`src/rtl/uart_pkg.sv`:
```
// uart_pkg: shared types and constants for the UART receive path.
package uart_pkg;

    typedef enum logic [2:0] {
        IDLE,
        START,
        DATA,
        STOP,
        BREAK
    } uart_rx_state_t;

    localparam int UART_DEFAULT_CLKS_PER_BIT = 434;
    localparam int UART_DATA_BITS            = 8;

endpackage

```
`src/rtl/sync_2ff.sv`:
```
// sync_2ff: 1-bit two-flop synchronizer for an asynchronous input.
module sync_2ff #(
    parameter logic RESET_VAL = 1'b1
) (
    input  logic clk,
    input  logic reset_n,
    input  logic d,
    output logic q
);

    logic meta;

    always_ff @(posedge clk or negedge reset_n) begin
        if (!reset_n) begin
            meta <= RESET_VAL;
            q    <= RESET_VAL;
        end else begin
            meta <= d;
            q    <= meta;
        end
    end

endmodule

```
`src/rtl/uart_rx.sv`:
```
// uart_rx: 8N1 serial receiver with sticky done/overrun flags and a frame-error pulse.
module uart_rx
    import uart_pkg::*;
#(
    parameter int CLKS_PER_BIT = UART_DEFAULT_CLKS_PER_BIT
) (
    input  logic                      clk,
    input  logic                      reset_n,
    input  logic                      uart_rxd,
    input  logic                      rx_clear,
    output logic [UART_DATA_BITS-1:0] rx_data,
    output logic                      rx_done,
    output logic                      overrun,
    output logic                      frame_err,
    output logic                      busy
);

    localparam int CW = $clog2(CLKS_PER_BIT);
    localparam logic [CW-1:0] FULL = CW'(CLKS_PER_BIT - 1);
    localparam logic [CW-1:0] HALF = CW'(CLKS_PER_BIT / 2 - 1);

    logic                      rxd_s;
    uart_rx_state_t            state, state_n;
    logic [CW-1:0]             cnt, cnt_n;
    logic [2:0]                idx, idx_n;
    logic [UART_DATA_BITS-1:0] shreg, shreg_n, data_n;
    logic                      done_n, ovr_n, ferr_n;
    logic                      expired;

    sync_2ff #(.RESET_VAL(1'b1)) u_sync (
        .clk     (clk),
        .reset_n (reset_n),
        .d       (uart_rxd),
        .q       (rxd_s)
    );

    assign expired = (cnt == '0);
    assign busy    = (state != IDLE);

    always_ff @(posedge clk or negedge reset_n) begin
        if (!reset_n) begin
            state     <= IDLE;
            cnt       <= '0;
            idx       <= '0;
            shreg     <= '0;
            rx_data   <= '0;
            rx_done   <= 1'b0;
            overrun   <= 1'b0;
            frame_err <= 1'b0;
        end else begin
            state     <= state_n;
            cnt       <= cnt_n;
            idx       <= idx_n;
            shreg     <= shreg_n;
            rx_data   <= data_n;
            rx_done   <= done_n;
            overrun   <= ovr_n;
            frame_err <= ferr_n;
        end
    end

    always_comb begin
        state_n = state;
        cnt_n   = expired ? cnt : cnt - 1'b1;
        idx_n   = idx;
        shreg_n = shreg;
        data_n  = rx_data;
        done_n  = rx_clear ? 1'b0 : rx_done;
        ovr_n   = rx_clear ? 1'b0 : overrun;
        ferr_n  = 1'b0;
        case (state)
            IDLE: begin
                if (!rxd_s) begin
                    cnt_n   = HALF;
                    state_n = START;
                end
            end
            START: begin
                if (expired) begin
                    if (rxd_s) begin
                        state_n = IDLE;
                    end else begin
                        cnt_n   = FULL;
                        idx_n   = '0;
                        state_n = DATA;
                    end
                end
            end
            DATA: begin
                if (expired) begin
                    shreg_n = {rxd_s, shreg[UART_DATA_BITS-1:1]};
                    cnt_n   = FULL;
                    if (idx == 3'd7) state_n = STOP;
                    else             idx_n   = idx + 3'd1;
                end
            end
            STOP: begin
                if (expired) begin
                    if (rxd_s) begin
                        state_n = IDLE;
                        // A clear in the delivery cycle frees the slot for the new byte.
                        if (!rx_done || rx_clear) begin
                            data_n = shreg;
                            done_n = 1'b1;
                        end else begin
                            ovr_n = 1'b1;
                        end
                    end else begin
                        ferr_n  = 1'b1;
                        state_n = BREAK;
                    end
                end
            end
            BREAK: begin
                if (rxd_s) state_n = IDLE;
            end
            default: state_n = IDLE;
        endcase
    end

endmodule

```
`config.mk`:
```
export PLATFORM = asap7
export DESIGN_NAME = uart_rx
export DESIGN_NICKNAME = d
export VERILOG_FILES = /design/src/rtl/uart_pkg.sv /design/src/rtl/sync_2ff.sv /design/src/rtl/uart_rx.sv
export SDC_FILE = /design/constraint.sdc
export NUM_CORES = 1
export LEC_CHECK = 0
export ABC_AREA = 1
export BUFFER_PORTS_ARGS = -buffer_cell BUFx2_ASAP7_75t_R
export CELL_PAD_IN_SITES_DETAIL_PLACEMENT = 1
export CELL_PAD_IN_SITES_GLOBAL_PLACEMENT = 2
export CORE_MARGIN = 1
export CORE_UTILIZATION = 41
export CORNER = WC
export DETAILED_ROUTE_END_ITERATION = 6
export GPL_ROUTABILITY_DRIVEN = 1
export PLACE_DENSITY = 0.87
export SETUP_SLACK_MARGIN = 5.0
export SYNTH_ARGS = -nofsm -noshare
export SYNTH_HDL_FRONTEND = slang
export SYNTH_SLANG_ARGS = --single-unit
```
`constraint.sdc`:
```
# times in ps, capacitances in fF
create_clock -name clk -period 660 [get_ports clk]
set_input_delay 198 -clock clk [delete_from_list [all_inputs] [get_ports clk]]
set_output_delay 198 -clock clk [all_outputs]
set_load 1 [all_outputs]
```
# Word level (Yosys, flattened, before mapping)
# Cells that the tools add are included.
totals:
  register_bits: 36
  in_bits: 4
  wordCells: 68
classes:
  n_addsub: 2
  eq_ne: 13
  mux: 33
  reduce_logical: 10
op_table:
  columns: ["cell", "count"]
  rows:
  - ["$mux W9", 5]
  - ["$mux W3", 11]
  - ["$pmux W9 S3", 1]
  - ["$pmux W3 S5", 1]
  - ["$ne A2 B2 Y1 const B", 7]
  - ["$mux W1", 13]
  - ["$logic_not A9 Y1", 1]
  - ["$sub A9 B1 Y9 const B", 1]
  - ["$eq A3 B2 Y1 const B", 2]
  - ["$eq A3 B3 Y1 const B", 2]
  - ["$pmux W3 S2", 1]
  - ["$reduce_and A6 Y1", 1]
  - ["$reduce_and A5 Y1", 1]
  - ["$reduce_and A4 Y1", 1]
  - ["$add A3 B1 Y3 const B", 1]
  - ["$eq A3 B1 Y1 const B", 1]
  - ["$logic_not A3 Y1", 1]
  - ["$reduce_bool A3 Y1", 1]
  - ["$mux W2", 1]
  - ["$ne A2 B1 Y1 const B", 1]
  - ["$reduce_and A2 Y1", 1]
  - ["$reduce_bool A2 Y1", 1]
  - ["$logic_not A1 Y1", 1]
  - ["$logic_or A1 B1 Y1", 1]

# Depth between registers and ports, before layout
# Gate-level depths: netlist (run 1).
logic_depth:
  word_depth: 6
  ltp_mapped: 8

# Modules after synthesis
# From an unflattened synthesis (run 1), not the netlist that was laid out.
hier_totals:
  cells_unflattened: 213
  area_unflattened_um2: 31.420
by_module_without_submodules:
  columns: ["mod", "n_inst", "cells_per_inst", "area_per_inst_um2"]
  rows:
  - ["uart_rx", 1, 208, 30.472]
  - ["sync_2ff", 1, 5, 0.948]

# Least setup slack after synthesis (run 1)
# OpenSTA, ideal clock, no wires.
synth_timing:
  path_type: "register to register"
  startpoint: "reg cnt[0]"
  endpoint: "reg rx_data[0]"
  setup_time_ps: 38.5
  arrival_time_ps: 388.9
  required_ps: 621.5
  path_slack_ps: 232.6
  stages_incl_launch_ff: 7
  path_buffers: 0
  period_less_slack_ps: 427.4
  path_cell_list: "DFFASRHQNx1 -> NAND2x2 -> NOR2x2 -> NAND3x2 -> NOR2x2 -> AND2x4 -> OAI21x1"
synth_between:
  elab_chain_cells: 2
synth_rtl:
  columns: ["item", "line", "source"]
  rows:
  - ["from (decl)", "uart_rx.sv:24", "logic [CW-1:0] cnt, cnt_n;"]
  - ["from (signal assigned)", "uart_rx.sv:52", "cnt <= cnt_n;"]
  - ["$logic_not A9 Y1", "uart_rx.sv:37", "assign expired = (cnt == '0);"]
  - ["$reduce_and A4 Y1 (no line)", null, null]
  - ["to (signal assigned)", "uart_rx.sv:55", "rx_data <= data_n;"]
  - ["to (decl)", "uart_rx.sv:11", "output logic [UART_DATA_BITS-1:0] rx_data,"]
# No other way between the ends.
# A chain may end at the register's enable or synchronous reset.

# Worst setup path after layout (run 1)
layout_timing:
  startpoint: "reg state[0]"
  endpoint: "out busy"
layout_between:
  elab_chain_cells: 1
layout_rtl:
  columns: ["item", "line", "source"]
  rows:
  - ["from (decl)", "uart_rx.sv:23", "uart_rx_state_t state, state_n;"]
  - ["from (signal assigned)", "uart_rx.sv:51", "state <= state_n;"]
  - ["$reduce_bool A3 Y1", "uart_rx.sv:38", "assign busy = (state != IDLE);"]
  - ["to (decl)", "uart_rx.sv:15", "output logic busy"]
# No other way between the ends.

==> results of run 1 <==
==> metrics by stage <==
step / setup WS [ps] / util (%) / hold WS, ps / instance area (um^2)
finish: 105 / 49.1 / 67.5 / 34.9
global route: 86.9 / 49.1 / 70.0 / 34.9
CTS: 101 / 49.1 / 68.0 / 34.9
detailed placement: 183 / 48.1 / 69.2 / 34.2
global placement: 183 / 48.1 / 67.6 / 34.2
floorplan: 233 / - / 67.2 / 31.6
==> power by group <==
| part | internal, uW | total (uW) | switching (uW) |
|---|---|---|---|
| logic | 0.397 | 3.35 | 2.69 |
| registers | 33.6 | 33.8 | 0.175 |
| clock network | 12.7 | 29.0 | 16.3 |
| total | 46.6 | 66.2 | 19.2 |
==> critical path, delay by kind of cell (launching register included) <==
kind / cells / cell delay (ps)
buf+inv: 1 / 37
flops: 1 / 156
simple gates: 2 / 87
==> synth_stat cells (all sizes together) <==
master     instances  area [um^2]
AO21              14         1.24
AND3               2        0.175
INV               43         1.90
NOR3               4        0.642
OAI22              1        0.146
NAND3             18         3.15
AOI211             2        0.350
AND2               3        0.321
OAI21             16         1.87
TIEHI              1       0.0437
DFFASRHQN         36         13.6
AOI21              4        0.467
XOR2               3        0.481
BUF                3        0.365
NAND2             24         2.22
XNOR2              2        0.321
NOR2              27         2.60
AND4               1        0.102
==> kinds of logic after synthesis <==
logic type                after synthesis
xor gates and xnor gates                5
AOI/OAI and AO/OA                      37
buffers and inverters                  46
other                                   1
and+or+nand+nor                        79
DFF                                    36
==> flip-flops by register name, indices dropped and copies added (netlist names) <==
| register | count |
|---|---|
| overrun | 1 |
| rx_data | 8 |
| shreg | 8 |
| idx | 3 |
| u_sync.meta | 1 |
| u_sync.q | 1 |
| cnt | 9 |
| frame_err | 1 |
| state | 3 |
| rx_done | 1 |
==> final cells by class <==
class | instances | area share, %
multi-input combinational | 121 | 40.3
sequential | 36 | 39.1
inverter | 43 | 5.43
tap | 62 | 5.18
tie | 36 | 4.52
timing repair buffer | 16 | 3.34
clock buffer | 7 | 1.84
clock inverter | 1 | 0.209
==> path summary, 6_finish.rpt <==
kind                                  start  endpoint  slack [ps]
max in group asynchronous           reset_n  shreg[7]         384
worst max register to register     state[0]    cnt[1]         180
worst max-delay path               state[0]      busy         105
worst min-delay path            u_sync.meta  u_sync.q          67
min in group asynchronous           reset_n    cnt[3]         134
worst min register to register  u_sync.meta  u_sync.q          67
==> layer usage <==
metal  part of all wire [%]  GRT usage, %
M2                       41          12.4
M3                       50          11.0
M4                      6.4          2.08
M5                      2.6          1.71
M6                        0             0
M7                        0             0
==> metrics, run 1 <==
status=completed; core area=71.0 um^2; post-placement cell count=314; Compound-Gate Fraction of Synth Area=13.6%; Final setup viols=0; P_leak=0.349 uW; most frequent cells in the layout=INVx1, DFFASRHQNx1, TIEHIx1; Reg clk slew, reported paths=48 ps; number of global-route vias before repair=1755; hpwl dp=360 um; Worst Max-Slew Pin Slew=202 ps; Overflow after GRT=0; filler cell count=499; CTS tree=done; Hold-fix buffers, CTS=0; post-synthesis register bit count=36; Via density=5.43; maxcap violations=0; share of layout cells above drive strength 1=16.2%; GRT Util Overall=5.57%; commonest non-fill, non-tap cell in the layout=INVx1; CP Cell Sequence=AND2x2, NAND2x1, BUFx2; die area=111 um^2; initial DRC count=23; Skew-Pair Late Insertion Delay=77 ps; Max-slew headroom=36.9%; post-synth design cell area=30.0 um^2; Inserted Clock Buffers=5; Initial Util=42.3%; Storage cell area=13.6 um^2; total power=66.2 uW; critical path class=reg2out; DR WL/cell=1.41 um; Final #Nets=263; M4 wire len=29 um; area of the multi-input gates=14.1 um^2; first-pass GRT wire length=800 um; WP data arrival=357 ps; fin. max-slew vios=0; WL M3=225 um; antenna cells=0; largest net degree at the start of global routing=23; worst-case reg-to-reg path depth=7; Setup crit start kind=register; Cells after Synth=204; sequential fraction of the synthesis area=45.5%; Clock H-tree levels=2; RSZ-0062 raised after global routing=false; Setup Buffers After CTS=0; Clock Skew=8.36 ps; area share of fa/ha/maj cells after synthesis=0%; Hold WC Path Type=reg2reg; post-CTS sizing=0; DRT M2 WL=187 um; Max Fclk=1800 MHz; Distinct cells, synth=25; gp weighted congestion=0.537; DRC viols=0; pwr dens=1900 nW/um^2; port buffer count=15; Bufs on Longest Clock Path=2; Peak VDD IR=0.772 mV; Final Hold Viols=0; IO Count=16; die height=10.6 um; syn_area_per_cell=0.147 um^2; cell row count=31; Critical Path Max Stage Delay=156 ps; CTS Sinks=36; Tcrit/Tclk final=84.1%; data required time of the critical path=462 ps; crit end category=output pin; Die X=10.6 um; largest family of logic cells by synthesized area=simple AND/OR/NAND/NOR gates; crit path max fanout=9; Simple-Gate Fraction of Synth Area=30.6%; post-layout min period=555 ps; area grow syn2layout=16.2%; final cell count without fillers=322; total number of vias=1749; setup TNS=0 ps; slowest stage cell, crit path=DFFASRHQNx1; post-synthesis xor/xnor area fraction=2.67%; synth warn=1; Worst Hold Depth=1; Root Driver=BUFx2; DRT antenna net count=0; drt pass-1 iters=3; WL final=454 um
No activity file was read; power rests on OpenSTA's default activity.
==> run 2, diff against run 1 <==
==> constraint.sdc (replaced) <==
# times in ps, capacitances in fF
create_clock -name clk -period 560 [get_ports clk]
set_input_delay 168 -clock clk [delete_from_list [all_inputs] [get_ports clk]]
set_output_delay 168 -clock clk [all_outputs]
set_load 1 [all_outputs]
==> metrics, run 2 (same netlist as run 1, synthesis figures left out) <==
status=completed; CTS Sinks=36 (unchanged); total power=77.6 uW (+17%); biggest regs=cnt (9), rx_data (8), shreg (8); placed instance area=34.2 um^2 (unchanged); P_leak=0.349 uW (-0.17%); Root Driver=BUFx2; post-placement cell count=314 (unchanged); Overflow after GRT=0 (unchanged); Hold WC Path Type=reg2reg; GRT Util Overall=5.69% (+0.12 points); Final #Nets=263 (unchanged); share of layout cells above drive strength 1=16.2% (unchanged); data required time of the critical path=392 ps (-70 ps); antenna cells=0 (unchanged); Initial Util=42.3% (unchanged); total number of vias=1751 (+0.11%); largest net degree at the start of global routing=32 (+39%); clock share of power=43.6% (-0.2 points); fin. max-slew vios=0 (unchanged); initial DRC count=26 (+13%); most frequent cells in the layout=INVx1, DFFASRHQNx1, TIEHIx1; net load switching power=23.3 uW (+21%); Worst Max-Slew Pin Slew=208 ps (+6.39 ps); M4 wire len=27 um (-6.9%); hpwl dp=361 um (+0.25%); core area=71.0 um^2 (unchanged); Internal Power=54.0 uW (+16%); worst-case reg-to-reg path depth=7 (unchanged); Bufs on Longest Clock Path=2 (unchanged); crit end category=output pin; sw frac=30.0% (+1.0 points); commonest non-fill, non-tap cell in the layout=INVx1; Via density=5.44 (+0.11%); DR WL/cell=1.46 um (+3.5%); Reg clk slew, reported paths=48 ps (about the same); hold wc startpoint=u_sync.meta; Setup Buffers After CTS=0 (unchanged); Tcrit/Tclk final=94.1%; first-pass GRT wire length=800 um (unchanged); RSZ-0062 raised after global routing=false; WL final=470 um (+3.5%); Hold-fix buffers, CTS=0 (unchanged); gp weighted congestion=0.544 (+1.2%); die height=10.6 um (unchanged); DRT M2 WL=203 um (+8.6%); reg-to-reg setup timing slack=86 ps (-94 ps); port buffer count=15 (unchanged); sequential share of power=51.4% (+0.3 points); final cell count without fillers=322 (unchanged); WP data arrival=359 ps (+2 ps); RR Endpoint=cnt[1]; Final setup viols=0 (unchanged); Biggest register=cnt; DRT antenna net count=0 (unchanged); Die X=10.6 um (unchanged); number of global-route vias before repair=1733 (-1.3%); maxcap violations=0 (unchanged); pwr dens=2230 nW/um^2 (+17%); CP Launch Point=state[0]; IO Count=16 (unchanged); drt pass-1 iters=3 (unchanged); CTS tree=done; Worst Setup EP=busy; cell row count=31 (unchanged); crit path max fanout=9 (unchanged); Inserted Clock Buffers=5 (unchanged); Final Hold Viols=0 (unchanged); max reg flops=9 (unchanged); fin util=49.1% (about the same); Skew-Pair Late Insertion Delay=79 ps (+2 ps); Peak VDD IR=0.734 mV (-4.9%); Design Area, Final=34.9 um^2 (about the same); WL M3=226 um (+0.44%); Clock Skew=9.35 ps (+0.994 ps); Clock H-tree levels=2 (unchanged); Max Fclk=1900 MHz; DRC viols=0 (unchanged); Setup crit start kind=register; critical path class=reg2out; post-CTS sizing=0 (unchanged); Combinational Power Share=5.0% (about the same); R2R Path Start=state[0]; post-layout min period=527 ps; area grow syn2layout=16.1% (about the same); Max-slew headroom=34.9% (-2.0 points); setup TNS=0 ps (unchanged); die area=111 um^2 (unchanged)
## run 2: cell types whose count changed in the layout (fill, tap and decap cells not counted)
cell,delta
INVx3,-1
INVx4,+1
BUFx8,+1
BUFx10,-1
## run 2: layer usage
layer | up-vias | global-route usage, % | share of wire [%]
M5 | 0 | 1.82 | 2.8
M3 | 52 | 10.7 | 48
M6 | 0 | 0 | 0
M2 | 982 | 13.4 | 43
M1 | 702 | - | -
M4 | 15 | 1.97 | 5.7
M7 | - | 0 | 0
## run 2: worst max-delay path: stages (launching register included)
cell and delay (ps):
DFFASRHQNx1 157, AND2x2 63, NAND2x1 25, BUFx2 38
## run 2: layout make-up
| type | count | area (um^2) |
|---|---|---|
| Clock buffer | 7 | 0.612 |
| Clock inverter | 1 | 0.0875 |
| Fill cell | 475 | 36.1 |
| Inverter | 43 | 1.90 |
| Multi-Input combinational cell | 121 | 14.1 |
| Sequential cell | 36 | 13.6 |
| Tap cell | 62 | 1.81 |
| Tie cell | 36 | 1.57 |
| Timing Repair Buffer | 16 | 1.17 |
## run 2: stage by stage
stage	worst slack (ps)	hold WS, ps
detailed placement	88.4	68.6
floorplan	133	67.2
global route	19.5	69.6
global placement	87.4	67.5
finish	33.0	66.9
CTS	29.9	67.7
## run 2: worst min-delay path by stage
stage                     to  cells past startpoint  slack [ps]
floorplan           u_sync.q                      1          67
global placement    u_sync.q                      1          68
detailed placement  u_sync.q                      1          69
CTS                 u_sync.q                      1          68
global route        u_sync.q                      1          70
finish              u_sync.q                      1          67
## run 2: power by group through the flow
stage | Clock [uW] | Combinational [uW] | Sequential, uW
floorplan | 0 | 2.21 | 41.2
global placement | 0 | 3.89 | 41.2
detailed placement | 0 | 3.91 | 41.2
CTS | 34.8 | 3.91 | 39.9
global route | 36.2 | 4.28 | 39.9
finish | 33.9 | 3.90 | 39.9
==> run 3, diff against run 2 <==
--- a/config.mk
+++ b/config.mk
@@ -10,11 +10,11 @@
 export CELL_PAD_IN_SITES_DETAIL_PLACEMENT = 1
 export CELL_PAD_IN_SITES_GLOBAL_PLACEMENT = 2
 export CORE_MARGIN = 1
-export CORE_UTILIZATION = 41
+export CORE_UTILIZATION = 37
 export CORNER = WC
 export DETAILED_ROUTE_END_ITERATION = 6
 export GPL_ROUTABILITY_DRIVEN = 1
-export PLACE_DENSITY = 0.87
+export PLACE_DENSITY = 0.83
 export SETUP_SLACK_MARGIN = 5.0
 export SYNTH_ARGS = -nofsm -noshare
 export SYNTH_HDL_FRONTEND = slang
==> constraint.sdc (replaced) <==
# times in ps, capacitances in fF
create_clock -name clk -period 464 [get_ports clk]
set_input_delay 139.2 -clock clk [delete_from_list [all_inputs] [get_ports clk]]
set_output_delay 139.2 -clock clk [all_outputs]
set_load 1 [all_outputs]
==> metrics, run 3 (same netlist as run 1, synthesis figures left out) <==
status=completed; CTS tree=done; initial DRC count=47 (+81%); Reg clk slew, reported paths=55 ps (+7 ps); Tcrit/Tclk final=94.2%; die height=11.0 um (+4.3%); pwr dens=2600 nW/um^2 (+17%); P_leak=0.386 uW (+11%); Design Area, Final=36.3 um^2 (+4.0%); Setup crit start kind=register; Max-slew headroom=45.1% (+10 points); post-layout min period=437 ps; WP data arrival=497 ps (+138 ps); final cell count without fillers=342 (+6.2%); CTS Sinks=36 (unchanged); antenna cells=0 (unchanged); DRT antenna net count=0 (unchanged); Bufs on Longest Clock Path=2 (unchanged); Hold WC Path Type=in2reg; max reg flops=9 (unchanged); GRT Util Overall=5.45% (-0.24 points); post-placement cell count=329 (+4.8%); Biggest register=cnt; Inserted Clock Buffers=5 (unchanged); share of layout cells above drive strength 1=21.0% (+4.9 points); placed instance area=35.1 um^2 (+2.8%); Final setup viols=0 (unchanged); Clock Skew=7.55 ps (-1.81 ps); port buffer count=15 (unchanged); fin. max-slew vios=0 (unchanged); Skew-Pair Late Insertion Delay=79 ps (about the same); data required time of the critical path=524 ps (+132 ps); maxcap violations=0 (unchanged); RSZ-0062 raised after global routing=false; Peak VDD IR=0.740 mV (+0.77%); largest net degree at the start of global routing=27 (-16%); setup TNS=0 ps (unchanged); total number of vias=1830 (+4.5%); core area=79.9 um^2 (+13%); Worst Max-Slew Pin Slew=176 ps (-32.7 ps); Root Driver=BUFx2; Final Hold Viols=0 (unchanged); crit path max fanout=10 (+1); hpwl dp=372 um (+3.1%); Die X=11.0 um (+4.3%); Max Fclk=2290 MHz; number of global-route vias before repair=1826 (+5.4%); die area=121 um^2 (+8.7%); Overflow after GRT=0 (unchanged); DRC viols=0 (unchanged); most frequent cells in the layout=INVx1, DFFASRHQNx1, TIEHIx1; fin util=45.4% (-3.7 points); first-pass GRT wire length=848 um (+6.0%); Hold-fix buffers, CTS=0 (unchanged); area grow syn2layout=20.8%; critical path class=reg2reg; IO Count=16 (unchanged); PnR worst setup slack=26.9 ps (-6.08 ps); drt pass-1 iters=3 (unchanged); Final #Nets=279 (+6.1%); DR WL/cell=1.43 um (-2.0%); WL final=489 um (+4.0%); commonest non-fill, non-tap cell in the layout=INVx1; biggest regs=cnt (9), rx_data (8), shreg (8); Clock H-tree levels=2 (unchanged); crit end category=register; gp weighted congestion=0.561 (+3.3%); cell row count=33 (+6.5%); Via density=5.35 (-1.6%); Initial Util=37.6% (-4.7 points); Place WS=27.4 ps (-61.0 ps)
==> run 3: where the power goes <==
group	internal (uW)	total [uW]	switching (uW)
logic	0.689	5.00	4.02
registers	47.7	47.9	0.0799
clock network	16.8	41.5	24.7
total	65.3	94.4	28.8
==> run 3: cell type report <==
class	count	area (um^2)
clock buffers	7	0.612
clock inverters	1	0.0875
fillers	531	43.6
inverters	43	1.90
multi-input cells	121	14.1
flip-flops and latches	36	13.6
well taps	66	1.92
tie cells	36	1.57
repair buffers	32	2.45
==> run 3: worst max-delay path, stage by stage, from the launching register on <==
cell	delay [ps]
DFFASRHQNx1	128
NAND2x2	44
NOR2x2	41
NAND3x2	62
NOR2x1	52
NOR2x1	45
INVx1	25
NOR2x1	19
==> run 3: layer usage <==
layer | up-vias | routed length [um] | track usage, %
M3 | 38 | 248 | 10.6
M6 | 0 | 0 | 0
M4 | 13 | 20 | 1.55
M1 | 734 | - | -
M7 | - | 0 | 0
M5 | 0 | 13 | 1.89
M2 | 1045 | 206 | 12.6
==> run 3: final timing paths <==
| check | from | to | slack (ps) | cells past startpoint |
|---|---|---|---|---|
| max reg2reg | cnt[0] | cnt[1] | 27 | 7 |
| max in group asynchronous | reset_n | shreg[0] | 257 | 2 |
| max | cnt[0] | cnt[1] | 27 | 7 |
| min in group asynchronous | reset_n | cnt[7] | 80 | 1 |
| min reg2reg | u_sync.meta | u_sync.q | 67 | 1 |
| min | uart_rxd | u_sync.meta | 51 | 1 |
==> run 3: through the flow <==
| step | hold WS (ps) | power [uW] |
|---|---|---|
| 2_1_floorplan | 67.2 | 52.3 |
| 3_3_place_gp | 68.6 | 54.5 |
| 3_5_place_dp | 69.2 | 54.5 |
| 4_1_cts | 47.8 | 95.9 |
| 5_1_grt | 41.9 | 98.7 |
| 6_report | 51.5 | 94.4 |
==> run 3: timing repair <==
action,in CTS,in global routing
gates cloned,0,0
endpoints found under the setup margin,1,9
gates resized for setup,0,0
pin swaps,0,1
setup buffers,3,2
